File: src/rtl/mem_port_arbiter_pkg.sv
// Shared definitions for the two-port memory arbiter.
// Contents:
//   WORD_BYTES / CNT_W : bytes per word access and the byte counter width
//   arb_state_t        : arbiter FSM states (IDLE, ACC, DONE)
//   owner_t            : which requester owns the current access
//   pick_winner        : two-way round-robin grant decision
package mem_port_arbiter_pkg;

   localparam int WORD_BYTES = 4;
   localparam int CNT_W      = 2;

   typedef enum logic [1:0] {
      ST_IDLE = 2'd0,
      ST_ACC  = 2'd1,
      ST_DONE = 2'd2
   } arb_state_t;

   typedef enum logic {
      OWN_IF = 1'b0,
      OWN_D  = 1'b1
   } owner_t;

   // On a tie the requester that was not served last time wins, so neither
   // side can be starved while both hold their requests.
   function automatic owner_t pick_winner(input logic if_req,
                                          input logic d_req,
                                          input owner_t last_owner);
      if (if_req && d_req) begin
         return (last_owner == OWN_IF) ? OWN_D : OWN_IF;
      end else if (d_req) begin
         return OWN_D;
      end else begin
         return OWN_IF;
      end
   endfunction

endpackage

File: src/rtl/mem_port_arbiter_word_serializer.sv
// Splits one 32-bit word access into four little-endian byte cycles.
// Ports:
//   clk, rst           : clock, asynchronous active-high reset
//   start              : latch base/we/wdata and restart the byte counter
//   advance            : one byte cycle completes at this edge
//   we, base, wdata    : access parameters captured on start
//   mem_rdata          : byte read from the array at mem_adr
//   mem_adr, mem_wdata : byte address (wraps at ADDR_W) and byte to write
//   write              : captured write flag of the current access
//   last_byte          : the current byte cycle is the final one
//   word               : read word including the byte on the bus right now
module mem_port_arbiter_word_serializer
   import mem_port_arbiter_pkg::*;
#(
   parameter int ADDR_W = 16
) (
   input  logic                    clk,
   input  logic                    rst,
   input  logic                    start,
   input  logic                    advance,
   input  logic                    we,
   input  logic [ADDR_W-1:0]       base,
   input  logic [WORD_BYTES*8-1:0] wdata,
   input  logic [7:0]              mem_rdata,
   output logic [ADDR_W-1:0]       mem_adr,
   output logic [7:0]              mem_wdata,
   output logic                    write,
   output logic                    last_byte,
   output logic [WORD_BYTES*8-1:0] word
);

   logic [CNT_W-1:0]        byte_cnt;
   logic [ADDR_W-1:0]       base_q;
   logic [WORD_BYTES*8-1:0] wdata_q;
   logic                    write_q;
   logic [WORD_BYTES*8-1:0] capture_q;

   // Access parameters are frozen at start so the requester may change its
   // inputs freely once granted; read bytes land in lane byte_cnt.
   always_ff @(posedge clk or posedge rst) begin
      if (rst) begin
         byte_cnt  <= '0;
         base_q    <= '0;
         wdata_q   <= '0;
         write_q   <= 1'b0;
         capture_q <= '0;
      end else if (start) begin
         byte_cnt  <= '0;
         base_q    <= base;
         wdata_q   <= wdata;
         write_q   <= we;
         capture_q <= '0;
      end else if (advance) begin
         byte_cnt <= byte_cnt + 1'b1;
         if (!write_q) begin
            capture_q[8*byte_cnt +: 8] <= mem_rdata;
         end
      end
   end

   // The adder is ADDR_W wide so the sequence wraps past the top of memory.
   assign mem_adr   = base_q + ADDR_W'(byte_cnt);
   assign mem_wdata = wdata_q[8*byte_cnt +: 8];
   assign write     = write_q;
   assign last_byte = (byte_cnt == CNT_W'(WORD_BYTES - 1));

   // Merging the live byte lets the owner's output register take the full
   // word on the same edge that ends the last byte cycle.
   always_comb begin
      word = capture_q;
      word[8*byte_cnt +: 8] = mem_rdata;
   end

endmodule

File: src/rtl/mem_port_arbiter.sv
// Arbitrates a byte-wide 64 KiB memory between instruction fetch (read
// only) and data load/store; each word access is four byte cycles.
// Ports:
//   clk, rst                        : clock, asynchronous active-high reset
//   if_req, if_adr                  : fetch request (level) and byte address
//   if_done, if_rdata               : fetch completion pulse and word
//   d_req, d_we, d_adr, d_wdata     : data request, store flag, address, data
//   d_done, d_rdata                 : data completion pulse and load word
//   mem_adr, mem_wdata, mem_we      : byte interface to the array
//   mem_rdata                       : asynchronous read byte from the array
//   busy                            : an access is in progress
module mem_port_arbiter
   import mem_port_arbiter_pkg::*;
#(
   parameter int ADDR_W = 16
) (
   input  logic              clk,
   input  logic              rst,
   input  logic              if_req,
   input  logic [31:0]       if_adr,
   output logic              if_done,
   output logic [31:0]       if_rdata,
   input  logic              d_req,
   input  logic              d_we,
   input  logic [31:0]       d_adr,
   input  logic [31:0]       d_wdata,
   output logic              d_done,
   output logic [31:0]       d_rdata,
   output logic [ADDR_W-1:0] mem_adr,
   output logic [7:0]        mem_wdata,
   output logic              mem_we,
   input  logic [7:0]        mem_rdata,
   output logic              busy
);

   arb_state_t        state_q;
   arb_state_t        state_d;
   owner_t            grant;
   owner_t            owner_q;
   owner_t            last_owner_q;
   logic              start;
   logic              advance;
   logic [ADDR_W-1:0] grant_adr;
   logic              grant_we;
   logic              ser_write;
   logic              last_byte;
   logic [31:0]       word;
   logic              unused_adr_hi;

   // Address bits above the array size are ignored.
   assign unused_adr_hi = ^{if_adr[31:ADDR_W], d_adr[31:ADDR_W]};

   // Grant candidate and its address/write flag, used only in IDLE.
   always_comb begin
      grant     = pick_winner(if_req, d_req, last_owner_q);
      grant_adr = (grant == OWN_D) ? d_adr[ADDR_W-1:0] : if_adr[ADDR_W-1:0];
      grant_we  = (grant == OWN_D) && d_we;
   end

   mem_port_arbiter_word_serializer #(
      .ADDR_W (ADDR_W)
   ) u_serializer (
      .clk       (clk),
      .rst       (rst),
      .start     (start),
      .advance   (advance),
      .we        (grant_we),
      .base      (grant_adr),
      .wdata     (d_wdata),
      .mem_rdata (mem_rdata),
      .mem_adr   (mem_adr),
      .mem_wdata (mem_wdata),
      .write     (ser_write),
      .last_byte (last_byte),
      .word      (word)
   );

   // State register plus the owner bookkeeping for round robin.
   always_ff @(posedge clk or posedge rst) begin
      if (rst) begin
         state_q      <= ST_IDLE;
         owner_q      <= OWN_IF;
         last_owner_q <= OWN_D;
      end else begin
         state_q <= state_d;
         if (start) begin
            owner_q <= grant;
         end
         if (state_q == ST_DONE) begin
            last_owner_q <= owner_q;
         end
      end
   end

   // Next-state logic; requests are only looked at while idle.
   always_comb begin
      state_d = state_q;
      start   = 1'b0;
      advance = 1'b0;
      case (state_q)
         ST_IDLE: begin
            if (if_req || d_req) begin
               start   = 1'b1;
               state_d = ST_ACC;
            end
         end
         ST_ACC: begin
            advance = 1'b1;
            if (last_byte) begin
               state_d = ST_DONE;
            end
         end
         ST_DONE: begin
            state_d = ST_IDLE;
         end
         default: begin
            state_d = ST_IDLE;
         end
      endcase
   end

   assign busy   = (state_q != ST_IDLE);
   assign mem_we = (state_q == ST_ACC) && ser_write;

   // Done pulses and result words are registered on the edge leaving the
   // last byte cycle, so they line up with the DONE state. Stores report 0.
   always_ff @(posedge clk or posedge rst) begin
      if (rst) begin
         if_done  <= 1'b0;
         d_done   <= 1'b0;
         if_rdata <= '0;
         d_rdata  <= '0;
      end else begin
         if_done <= 1'b0;
         d_done  <= 1'b0;
         if ((state_q == ST_ACC) && last_byte) begin
            if (owner_q == OWN_IF) begin
               if_done  <= 1'b1;
               if_rdata <= word;
            end else begin
               d_done  <= 1'b1;
               d_rdata <= ser_write ? 32'h0 : word;
            end
         end
      end
   end

endmodule

File: config.mk
export PLATFORM = asap7
export DESIGN_NAME = mem_port_arbiter
export DESIGN_NICKNAME = d
export VERILOG_FILES = /design/src/rtl/mem_port_arbiter_pkg.sv /design/src/rtl/mem_port_arbiter_word_serializer.sv /design/src/rtl/mem_port_arbiter.sv
export SDC_FILE = /design/constraint.sdc
export NUM_CORES = 1
export LEC_CHECK = 0
export ABC_CLOCK_PERIOD_IN_PS = 1450
export BUFFER_PORTS_ARGS = -buffer_cell BUFx2_ASAP7_75t_R
export CAP_MARGIN = 40
export CORE_ASPECT_RATIO = 0.5
export CORE_MARGIN = 1.5
export CORE_UTILIZATION = 45
export CORNER = TC
export CTS_CLUSTER_SIZE = 20
export DETAILED_ROUTE_END_ITERATION = 12
export PLACE_DENSITY = 0.72
export SYNTH_ARGS = -nofsm -noshare
export SYNTH_HDL_FRONTEND = slang
export SYNTH_SLANG_ARGS = --single-unit
export TNS_END_PERCENT = 10
File: constraint.sdc
# times in ps, capacitances in fF
create_clock -name clk -period 1450 [get_ports clk]
set_clock_uncertainty 10 [all_clocks]
set_input_delay 290 -clock clk [delete_from_list [all_inputs] [get_ports clk]]
set_output_delay 290 -clock clk [all_outputs]
set_load 2 [all_outputs]
* Yosys cells after proc, flatten, opt, wreduce, memory -nomap -nowiden *
Index checks and enable logic that the tools add are counted.

storage, ports and cells
  output and inout port bits = 92
  bits in registers = 153

cells by class
  bitwise gates (word level) = 1
  reduce and logical (&&, ||, !) cells = 12
  add/subtract/negate cells = 3
  equality and inequality tests = 6
  muxes and demuxes = 21
  shift operators = 3

operators by type and width
  cell                                                   number
  2-to-1 mux 32 bit                                      4
  negation 5 -> 34 bit                                   1
  variable shift 8 x 34 -> 32 bit, first input constant  1
  indexed part select 8 x 34 -> 32 bit                   1
  bitwise mux 32 bit                                     1
  indexed part select 32 x 6 -> 8 bit                    1
  adder 16 x 2 -> 16 bit                                 1
  2-to-1 mux 16 bit                                      1
  2-to-1 mux 1 bit                                       10
  2-to-1 mux 2 bit                                       4
  AND reduction 2 bit                                    4
  != test 2 bit, second input constant                   3
  == test 2 bit, second input constant                   2
  logical AND 1 bit                                      4
  case mux 2 bit (2 select lines)                        1
  nonzero test 2 bit                                     2
  adder 2 x 1 -> 2 bit, second input constant            1
  == test 2 x 1 -> 1 bit, second input constant          1
  logical NOT 2 bit                                      1
  logical OR 1 bit                                       1
  NOT 1 bit                                              1

* Longest topological paths before layout *
Gate-level depths: netlist of run 1.

  depth after elaboration = 6
  mapped depth = 9

* Modules after synthesis *
From an unflattened synthesis of run 1, not the netlist that was laid out.

second synthesis, totals
  cells, all modules = 781
  area total of the unflattened synthesis = 112.222 µm²

by module, submodules not included
  module                            seq. area each (µm²)  cells each  times used  area each (µm²)
  mem_port_arbiter_word_serializer  31.464                441         1           63.598
  mem_port_arbiter                  26.536                340         1           48.624

* Least setup slack after synthesis of run 1 *
OpenSTA, ideal clock, no wires.

  kind = register to output
  start = register u_serializer.byte_cnt[0]
  end = output mem_adr[15]
  cell stages (with the launch flop) = 10
  buffers on the path = 3
  arrival time = 378.4 ps
  setup slack = 771.6 ps
  cells stage by stage = DFFASRHQNx1 BUFx2 BUFx2 BUFx2 NOR2x1 FAx1 OR4x1 OR3x1 OR4x1 XOR2x2

on the way
  word-level cells in the longest chain between the ends = 1

RTL lines
  what                    line                                    text
  start, declared         mem_port_arbiter_word_serializer.sv:32  logic [CNT_W-1:0] byte_cnt;
  start signal, assigned  mem_port_arbiter_word_serializer.sv:54  byte_cnt <= byte_cnt + 1'b1;
  adder 16 x 2 -> 16 bit  mem_port_arbiter_word_serializer.sv:62  assign mem_adr = base_q + ADDR_W'(byte_cnt);
  end, declared           mem_port_arbiter.sv:29                  output logic [ADDR_W-1:0] mem_adr,

Every way passes these cells.

* Worst setup path after layout of run 1 *
  start = register u_serializer.byte_cnt[1]
  end = output mem_adr[15]

The elaborated chain is that of the path after synthesis.

==> results of run 1 <==
==> metal layers <==
layer  wire length, um  vias up  GRT usage
M7                   0        -          0
M6                   0        0          0
M5                 136        0     0.0312
M4                 271      152     0.0370
M3                1250      558      0.177
M2                 889     4340      0.193
M1                   -     2885          -
==> per-stage QoR <==
stage | worst slack (ps) | total power, mW
final | 643 | 0.713
after floorplan | 598 | 0.497
after detailed placement | 726 | 0.567
after global routing | 624 | 0.739
after CTS | 642 | 0.715
after global placement | 732 | 0.560
==> state kept, by name, summed over array words and instances, names as in the netlist <==
register,flops
owner_q,1
if_done,1
u_serializer.wdata_q,32
d_done,1
if_rdata,32
state_q,2
u_serializer.byte_cnt,2
u_serializer.capture_q,24
u_serializer.write,1
last_owner_q,1
u_serializer.base_q,16
d_rdata,32
==> final timing paths <==
| check | to | slack, ps |
|---|---|---|
| hold reg to reg | d_rdata[26]$_DFFE_PP0P_ | 46 |
| setup reg to reg | if_rdata[12]$_DFFE_PP0P_ | 928 |
| setup / recovery | mem_adr[15] | 643 |
| hold / removal | d_rdata[26]$_DFFE_PP0P_ | 46 |
| max in group asynchronous | u_serializer.capture_q[10]$_DFFE_PP0P_ | 991 |
| min in group asynchronous | u_serializer.base_q[4]$_DFFE_PP0P_ | 233 |
==> power groups by stage <==
stage	Sequential (mW)	Combinational (mW)	Clock [mW]
finish	0.239	0.327	0.148
global route	0.242	0.344	0.154
CTS	0.239	0.327	0.149
detailed placement	0.241	0.325	0
global placement	0.240	0.320	0
floorplan	0.231	0.266	0
==> cells in the final DEF, fill, tap and decap left out, types with 4 or more instances in the layout <==
cell         instances
OR3x1                8
BUFx2              170
OR5x1               56
AO21x1              10
OA211x2             24
OR4x1               12
TIEHIx1            145
NOR2x1               6
OR2x2               11
OAI22x1             25
NAND2x1             44
BUFx8                4
INVx1              116
AO32x1              18
AND2x2              22
OAI21x1             23
AO22x2               7
XOR2x2              11
DFFASRHQNx1        145
OA21x2              68
BUFx3                6
BUFx16f             18
AOI21x1             30
==> cell type report <==
cell class	instances	area [sq um]
Clock buffer	23	6.18
Clock inverter	9	1.08
Fill cell	1214	103
Inverter	120	5.34
Multi-Input combinational cell	385	42.3
Sequential cell	145	55.0
Tap cell	80	2.33
Tie cell	145	6.34
Timing Repair Buffer	177	13.9
==> worst max-delay path, stage by stage (launching register included) <==
cell and delay, ps:
DFFASRHQNx1 62, INVx1 73, FAx1 73, OR4x1 66
OR3x1 49, OR4x1 44, XOR2x2 34, BUFx2 21
==> cell families (layout without fill, tap and decap cells) <==
group,Yosys count,count (layout),share of synthesized area
simple gates,163,163,0.150
other cells,1,145,0.000407
fa+ha+maj,1,1,0.00190
xor+xnor,11,11,0.0164
compound gates,210,210,0.225
buf+inv,184,329,0.0953
flops,145,145,0.511
==> out/metrics.cfg, run 1 <==
[layout]
drive_gt1_frac=0.359
num_antenna_cells=0
postLayoutCoreUtil=0.562
finalNonFillerCells=1084
area_growth_pct=23.1
postLayoutCellArea_sq_um=132
nNetsFinal=1101

[cts]
cts_setup_buffers=0
numCtsBuffers=17
path_clk_slew_ps=13
clockRootBuffer=BUFx8
cts_buffer_depth=2
clock_sinks=145
hold_buffers=0
cts_resized=0
cts_tree=built
h-tree-depth=4
clk_latency_ps=79

[global_routing]
grtUsageTotal=0.0892
grt_max_degree=77
overflow=0
grt_pass1_wl_um=3990
grt_pass1_vias=7330

[sta]
finalHoldViolations=0
worst_pin_slew_ps=253
finalCritPeriodShare=0.557
hold_ws_ps=46.3
post-route-min-period_ps=807
slew_viol_final=0
relSlewSlack=0.210
finalSetupTns_ps=0
setup_violations=0
max_freq_mhz=1240
rsz0062_at_grt=no

[power_and_ir_drop]
power_frac_seq=0.335
pwr-share-comb=0.458
switching_share=0.387
p_switching_mw=0.276
vdd_drop_max_mv=1.72
pwr-share-clk=0.208
power_density_mw_per_mm2=5390
power_leakage_nw=88.6
p_int_mw=0.437

[drt]
vias=7935
remaining_drc_errors=0
wl_per_cell_um=2.35
drt-initial-drc-count=254
viasPerCell=7.32
wirelength_um=2550
dr.pass1.iters=6
ant_nets=0

[yosys]
yosysTopAreaCellShare=0.511
synth_top_area_cell=DFFASRHQNx1
netlist_top_cells_area=DFFASRHQNx1, OA21x2, OR5x1
syn_inst=715
synth_most_common_cell=DFFASRHQNx1
synth_area_sq_um=108
ys_async_sr_fraction=1.00
synth_cell_types=29
yosys_warnings=1
avgSynthCellArea_sq_um=0.150
seq_area_frac_synth=0.511
synth_seq_cells=145
synthFlopType=DFFASRHQNx1
synth_commonest_cells=DFFASRHQNx1, INVx1, OA21x2

[critical_path]
critPathLaunch=u_serializer.byte_cnt[1]$_DFFE_PP0P_
setup.worst_path.class=flop to output pin
startpoint_type=flop
endpoint_kind=output pin
timing.rr.start=owner_q$_DFFE_PP0P_
required_ps=1150
reg2reg_depth=4
worstPathArrival_ps=507
crit_fanout=11

[floorplanning]
fp-row-count=40
fp.dieW_um=24.9
die_height_um=13.9
core_area_sq_um=236
die_area_sq_um=346
initial_core_util=0.456
ios=201

[placed_design]
hpwlAfterDp_um=1800
placed_cells=1051
port_buffers=168
place_area_sq_um=125
place.gp.congestion=0.542

[job]
maxCapViolCount=0

[run_status]
status=completed

[worst_hold_path]
min_path_type=flop to flop
whs_path_depth=1
hp-start=d_rdata[26]$_DFFE_PP0P_

(Power assumes the default switching activity.)
==> run 2: changes to the inputs <==
--- a/config.mk
+++ b/config.mk
@@ -5,7 +5,7 @@
 export SDC_FILE = /design/constraint.sdc
 export NUM_CORES = 1
 export LEC_CHECK = 0
-export ABC_CLOCK_PERIOD_IN_PS = 1450
+export ABC_CLOCK_PERIOD_IN_PS = 715
 export BUFFER_PORTS_ARGS = -buffer_cell BUFx2_ASAP7_75t_R
 export CAP_MARGIN = 40
 export CORE_ASPECT_RATIO = 0.5
@@ -14,7 +14,7 @@
 export CORNER = TC
 export CTS_CLUSTER_SIZE = 20
 export DETAILED_ROUTE_END_ITERATION = 12
-export PLACE_DENSITY = 0.72
+export PLACE_DENSITY = 0.74
 export SYNTH_ARGS = -nofsm -noshare
 export SYNTH_HDL_FRONTEND = slang
 export SYNTH_SLANG_ARGS = --single-unit
==> constraint.sdc (replaced) <==
# times in ps, capacitances in fF
create_clock -name clk -period 715 [get_ports clk]
set_clock_uncertainty 10 [all_clocks]
set_input_delay 143 -clock clk [delete_from_list [all_inputs] [get_ports clk]]
set_output_delay 143 -clock clk [all_outputs]
set_load 2 [all_outputs]
==> out/metrics.cfg, run 2 (same netlist as run 1, synthesis figures left out) <==
[drt]
dr.pass1.iters=4
wl_per_cell_um=2.28
ant_nets=0
wirelength_um=2470
wl_m3_um=1200
wl_m2_um=879
remaining_drc_errors=0
viasPerCell=7.31
drt-initial-drc-count=174
vias=7922
route.m4.wl_um=238

[sta]
rsz0062_at_grt=no
finalCritPeriodShare=0.797
worst_pin_slew_ps=271
finalSetupTns_ps=0
finalHoldViolations=0
setup_ws_ps=145
setup_violations=0
post-route-min-period_ps=570
slew_viol_final=0
relSlewSlack=0.154
max_freq_mhz=1750

[power_and_ir_drop]
power_leakage_nw=87.6
power_density_mw_per_mm2=11000
vdd_drop_max_mv=4.62
total_power_mw=1.45

[global_routing]
grt_pass1_vias=7213
grt_pass1_wl_um=3880
grt_max_degree=100
grtUsageTotal=0.0865
overflow=0

[floorplanning]
ios=201
fp-row-count=40
die_height_um=13.9
core_area_sq_um=236
initial_core_util=0.456
fp.dieW_um=24.9
die_area_sq_um=346

[layout]
final_common_cell=BUFx2
drive_gt1_frac=0.358
final_cell_mix=BUFx2, DFFASRHQNx1, TIEHIx1
reg_top3=d_rdata (32), if_rdata (32), u_serializer.wdata_q (32)
postLayoutCellArea_sq_um=132
nNetsFinal=1101
num_antenna_cells=0
area_growth_pct=22.4
finalNonFillerCells=1084
nFillCells=1188

[critical_path]
slowest_delay_ps=69
cp_cell_sequence=NOR2x1, FAx1, OR4x1, OR3x1, OR4x1, XOR2x2, BUFx2
setup.worst_path.class=flop to output pin
slowest_stage=DFFASRHQNx1
crit_fanout=5
path_buf_inv=1
endpoint_kind=output pin
critPathMostFrequentCell=OR4x1
startpoint_type=flop
worstPathArrival_ps=417
cpLargestDelayFamily=simple AND/OR/NAND/NOR gates
required_ps=562

[cts]
cts_resized=0
h-tree-depth=4
clock_sinks=145
cts_tree=built
cts_buffer_depth=2
numCtsBuffers=17
clockRootBuffer=BUFx8
clk_latency_ps=80
path_clk_slew_ps=13
hold_buffers=0
cts_setup_buffers=0

[placed_design]
hpwlAfterDp_um=1720
pre_cts_ws_ps=226
port_buffers=168
placed_cells=1052
place.gp.congestion=0.536
place_area_sq_um=124

[run_status]
status=completed

[job]
maxCapViolCount=0

[worst_hold_path]
min_path_type=flop to flop

## run 2: area by class of cell
cell class / count / area [sq um] / share of cell area
Sequential cell: 145 / 55.0 / 0.417
Clock inverter: 8 / 0.802 / 0.00609
Multi-Input combinational cell: 385 / 42.3 / 0.321
Tap cell: 80 / 2.33 / 0.0177
Tie cell: 145 / 6.34 / 0.0482
Timing Repair Buffer: 177 / 13.1 / 0.0994
Inverter: 120 / 5.32 / 0.0404
Clock buffer: 24 / 6.52 / 0.0495
## run 2: final timing paths
kind	slack, ps	cells after the start	from	end
min reg2reg	46	1	d_rdata[25]$_DFFE_PP0P_	d_rdata[25]$_DFFE_PP0P_
max	145	7	u_serializer.base_q[0]$_DFFE_PP0P_	mem_adr[15]
min in group asynchronous	92	2	rst	d_rdata[28]$_DFFE_PP0P_
max reg2reg	268	5	u_serializer.byte_cnt[0]$_DFFE_PP0P_	d_rdata[5]$_DFFE_PP0P_
min	46	1	d_rdata[25]$_DFFE_PP0P_	d_rdata[25]$_DFFE_PP0P_
max in group asynchronous	402	3	rst	if_rdata[1]$_DFFE_PP0P_
## run 2: per-stage QoR
| stage | utilization | hold WS [ps] |
|---|---|---|
| floorplan | - | 44.8 |
| global placement | 0.528 | 46.3 |
| detailed placement | 0.528 | 46.4 |
| CTS | 0.559 | 46.4 |
| global route | 0.559 | 47.6 |
| finish | 0.559 | 45.9 |
## run 2: per-layer routing
metal | track usage | share of wire | up-vias
M7 | 0 | 0 | -
M6 | 0 | 0 | 0
M5 | 0.0353 | 0.061 | 0
M4 | 0.0274 | 0.096 | 154
M3 | 0.171 | 0.49 | 569
M2 | 0.192 | 0.36 | 4314
M1 | - | - | 2885
## run 2: worst reg2reg max path, delay by kind of cell (launching register included)
family	cells	stage delay, ps
DFF	1	64
buffers and inverters	3	218
AOI/OAI and AO/OA	1	30
and+or+nand+nor	1	118
## run 2: power breakdown
group	internal (mW)	leakage, nW	total (mW)	switching, mW
clock network	0.197	11.1	0.310	0.113
logic	0.298	51.5	0.653	0.355
registers	0.397	25.0	0.485	0.0879
==> run 3: changes to the inputs <==
--- a/config.mk
+++ b/config.mk
@@ -5,7 +5,7 @@
 export SDC_FILE = /design/constraint.sdc
 export NUM_CORES = 1
 export LEC_CHECK = 0
-export ABC_CLOCK_PERIOD_IN_PS = 715
+export ABC_CLOCK_PERIOD_IN_PS = 490
 export BUFFER_PORTS_ARGS = -buffer_cell BUFx2_ASAP7_75t_R
 export CAP_MARGIN = 40
 export CORE_ASPECT_RATIO = 0.5
==> constraint.sdc (replaced) <==
# times in ps, capacitances in fF
create_clock -name clk -period 490 [get_ports clk]
set_clock_uncertainty 10 [all_clocks]
set_input_delay 98 -clock clk [delete_from_list [all_inputs] [get_ports clk]]
set_output_delay 98 -clock clk [all_outputs]
set_load 2 [all_outputs]
==> out/metrics.cfg, run 3 (same netlist as run 1, synthesis figures left out) <==
[sta]
finalHoldViolations=0
slew_viol_final=0
max_freq_mhz=2050
setup_ws_ps=2.82
setup_violations=0
hold_ws_ps=32.7
finalCritPeriodShare=0.994
rsz0062_at_grt=yes
post-route-min-period_ps=487
worst_pin_slew_ps=206
finalSetupTns_ps=0
relSlewSlack=0.356

[drt]
viasPerCell=7.33
wirelength_um=2500
wl_m2_um=887
remaining_drc_errors=0
ant_nets=0
wl_per_cell_um=2.28
dr.pass1.iters=4
route.m4.wl_um=224
drt-initial-drc-count=177
wl_m3_um=1220
vias=8014

[critical_path]
crit_cells=7
timing.rr.start=u_serializer.byte_cnt[0]$_DFFE_PP0P_
worstPathArrival_ps=379
cp_cell_sequence=NOR2x1, FAx1, OR4x1, OR3x1, OR4x1, XOR2x2, BUFx6f
slowest_delay_ps=67
cp-endpoint=mem_adr[15]
cpLargestDelayFamily=simple AND/OR/NAND/NOR gates
critPathMostFrequentCell=OR4x1
endpoint_kind=output pin
required_ps=382
critPathLaunch=u_serializer.base_q[0]$_DFFE_PP0P_
path_buf_inv=1
slowest_stage=DFFASRHQNx1
r2r-end=if_rdata[17]$_DFFE_PP0P_
startpoint_type=flop
reg2reg_depth=5
r2r_slack_ps=109
setup.worst_path.class=flop to output pin
crit_fanout=4

[layout]
num_antenna_cells=0
reg_top3=d_rdata (32), if_rdata (32), u_serializer.wdata_q (32)
postLayoutCellArea_sq_um=133
finalNonFillerCells=1094
final_common_cell=BUFx2
area_growth_pct=23.8
drive_gt1_frac=0.365
final_cell_mix=BUFx2, DFFASRHQNx1, TIEHIx1
nNetsFinal=1113
postLayoutCoreUtil=0.565

[floorplanning]
die_height_um=13.9
fp-row-count=40
fp.dieW_um=24.9
ios=201
initial_core_util=0.456
die_area_sq_um=346
core_area_sq_um=236

[power_and_ir_drop]
p_int_mw=1.32
power_density_mw_per_mm2=16000
p_switching_mw=0.811
power_leakage_nw=90.4
pwr-share-comb=0.472
switching_share=0.381
vdd_drop_max_mv=5.47
pwr-share-clk=0.205
total_power_mw=2.13
power_frac_seq=0.323

[placed_design]
placed_cells=1057
place.gp.congestion=0.546
pre_cts_ws_ps=47.2
place_area_sq_um=125
port_buffers=168
hpwlAfterDp_um=1710

[cts]
path_clk_slew_ps=13
h-tree-depth=4
cts_tree=built
cts_buffer_depth=2
clockRootBuffer=BUFx8
clk_latency_ps=77
hold_buffers=0
clock_sinks=145
numCtsBuffers=17

[global_routing]
grt_pass1_vias=7227
grtUsageTotal=0.0870
grt_max_degree=84
overflow=0
grt_pass1_wl_um=3890

[run_status]
status=completed

[worst_hold_path]
min_path_type=input pin to flop

[job]
maxCapViolCount=0

## run 3: changes by cell type in the layout (fill, tap and decap cells not counted), moves of 2 or more
cell    delta
BUFx2      -2
BUFx3      +7
BUFx6f     +5
INVx6      -2
## run 3: worst min path at each step
stage | end | slack, ps | start | cells past startpoint
floorplan | d_rdata[24]$_DFFE_PP0P_ | 45 | d_rdata[24]$_DFFE_PP0P_ | 1
global placement | d_rdata[26]$_DFFE_PP0P_ | 46 | d_rdata[26]$_DFFE_PP0P_ | 1
detailed placement | d_rdata[25]$_DFFE_PP0P_ | 47 | d_rdata[25]$_DFFE_PP0P_ | 1
CTS | u_serializer.base_q[7]$_DFFE_PP0P_ | 30 | if_adr[7] | 3
global route | u_serializer.wdata_q[5]$_DFFE_PP0P_ | 29 | d_wdata[5] | 2
finish | u_serializer.base_q[7]$_DFFE_PP0P_ | 33 | if_adr[7] | 3
## run 3: layer usage
metal,vias to the layer above,share of wire,GRT usage
M1,2907,-,-
M2,4420,0.36,0.194
M3,539,0.49,0.170
M4,148,0.090,0.0253
M5,0,0.065,0.0385
M6,0,0,0
M7,-,0,0
## run 3: final cells by class
cell class                      instances  area (sq um)
Fill cell                            1191           102
Multi-Input combinational cell        385          42.4
Clock inverter                          6         0.554
Inverter                              120          5.34
Sequential cell                       145          55.0
Clock buffer                           24          6.42
Timing Repair Buffer                  189          14.8
Tap cell                               80          2.33
Tie cell                              145          6.34
## run 3: repair_timing
item | 4_1_cts | 5_1_grt
setup buffers | 4 | 2
setup endpoints to repair | 6 | 13
gates resized for setup | 7 | 2
gates cloned | 0 | 0
pin swaps | 10 | 5
## run 3: worst min-delay path, delay by kind of cell
family          cells  cell delay [ps]
buf+inv             1               16
compound gates      2               20
## run 3: power groups by stage
| stage | Clock, mW | Combinational, mW | Sequential (mW) |
|---|---|---|---|
| floorplan | 0 | 0.786 | 0.682 |
| global placement | 0 | 0.976 | 0.693 |
| detailed placement | 0 | 0.985 | 0.696 |
| CTS | 0.438 | 1.00 | 0.689 |
| global route | 0.451 | 1.06 | 0.699 |
| finish | 0.436 | 1.01 | 0.689 |
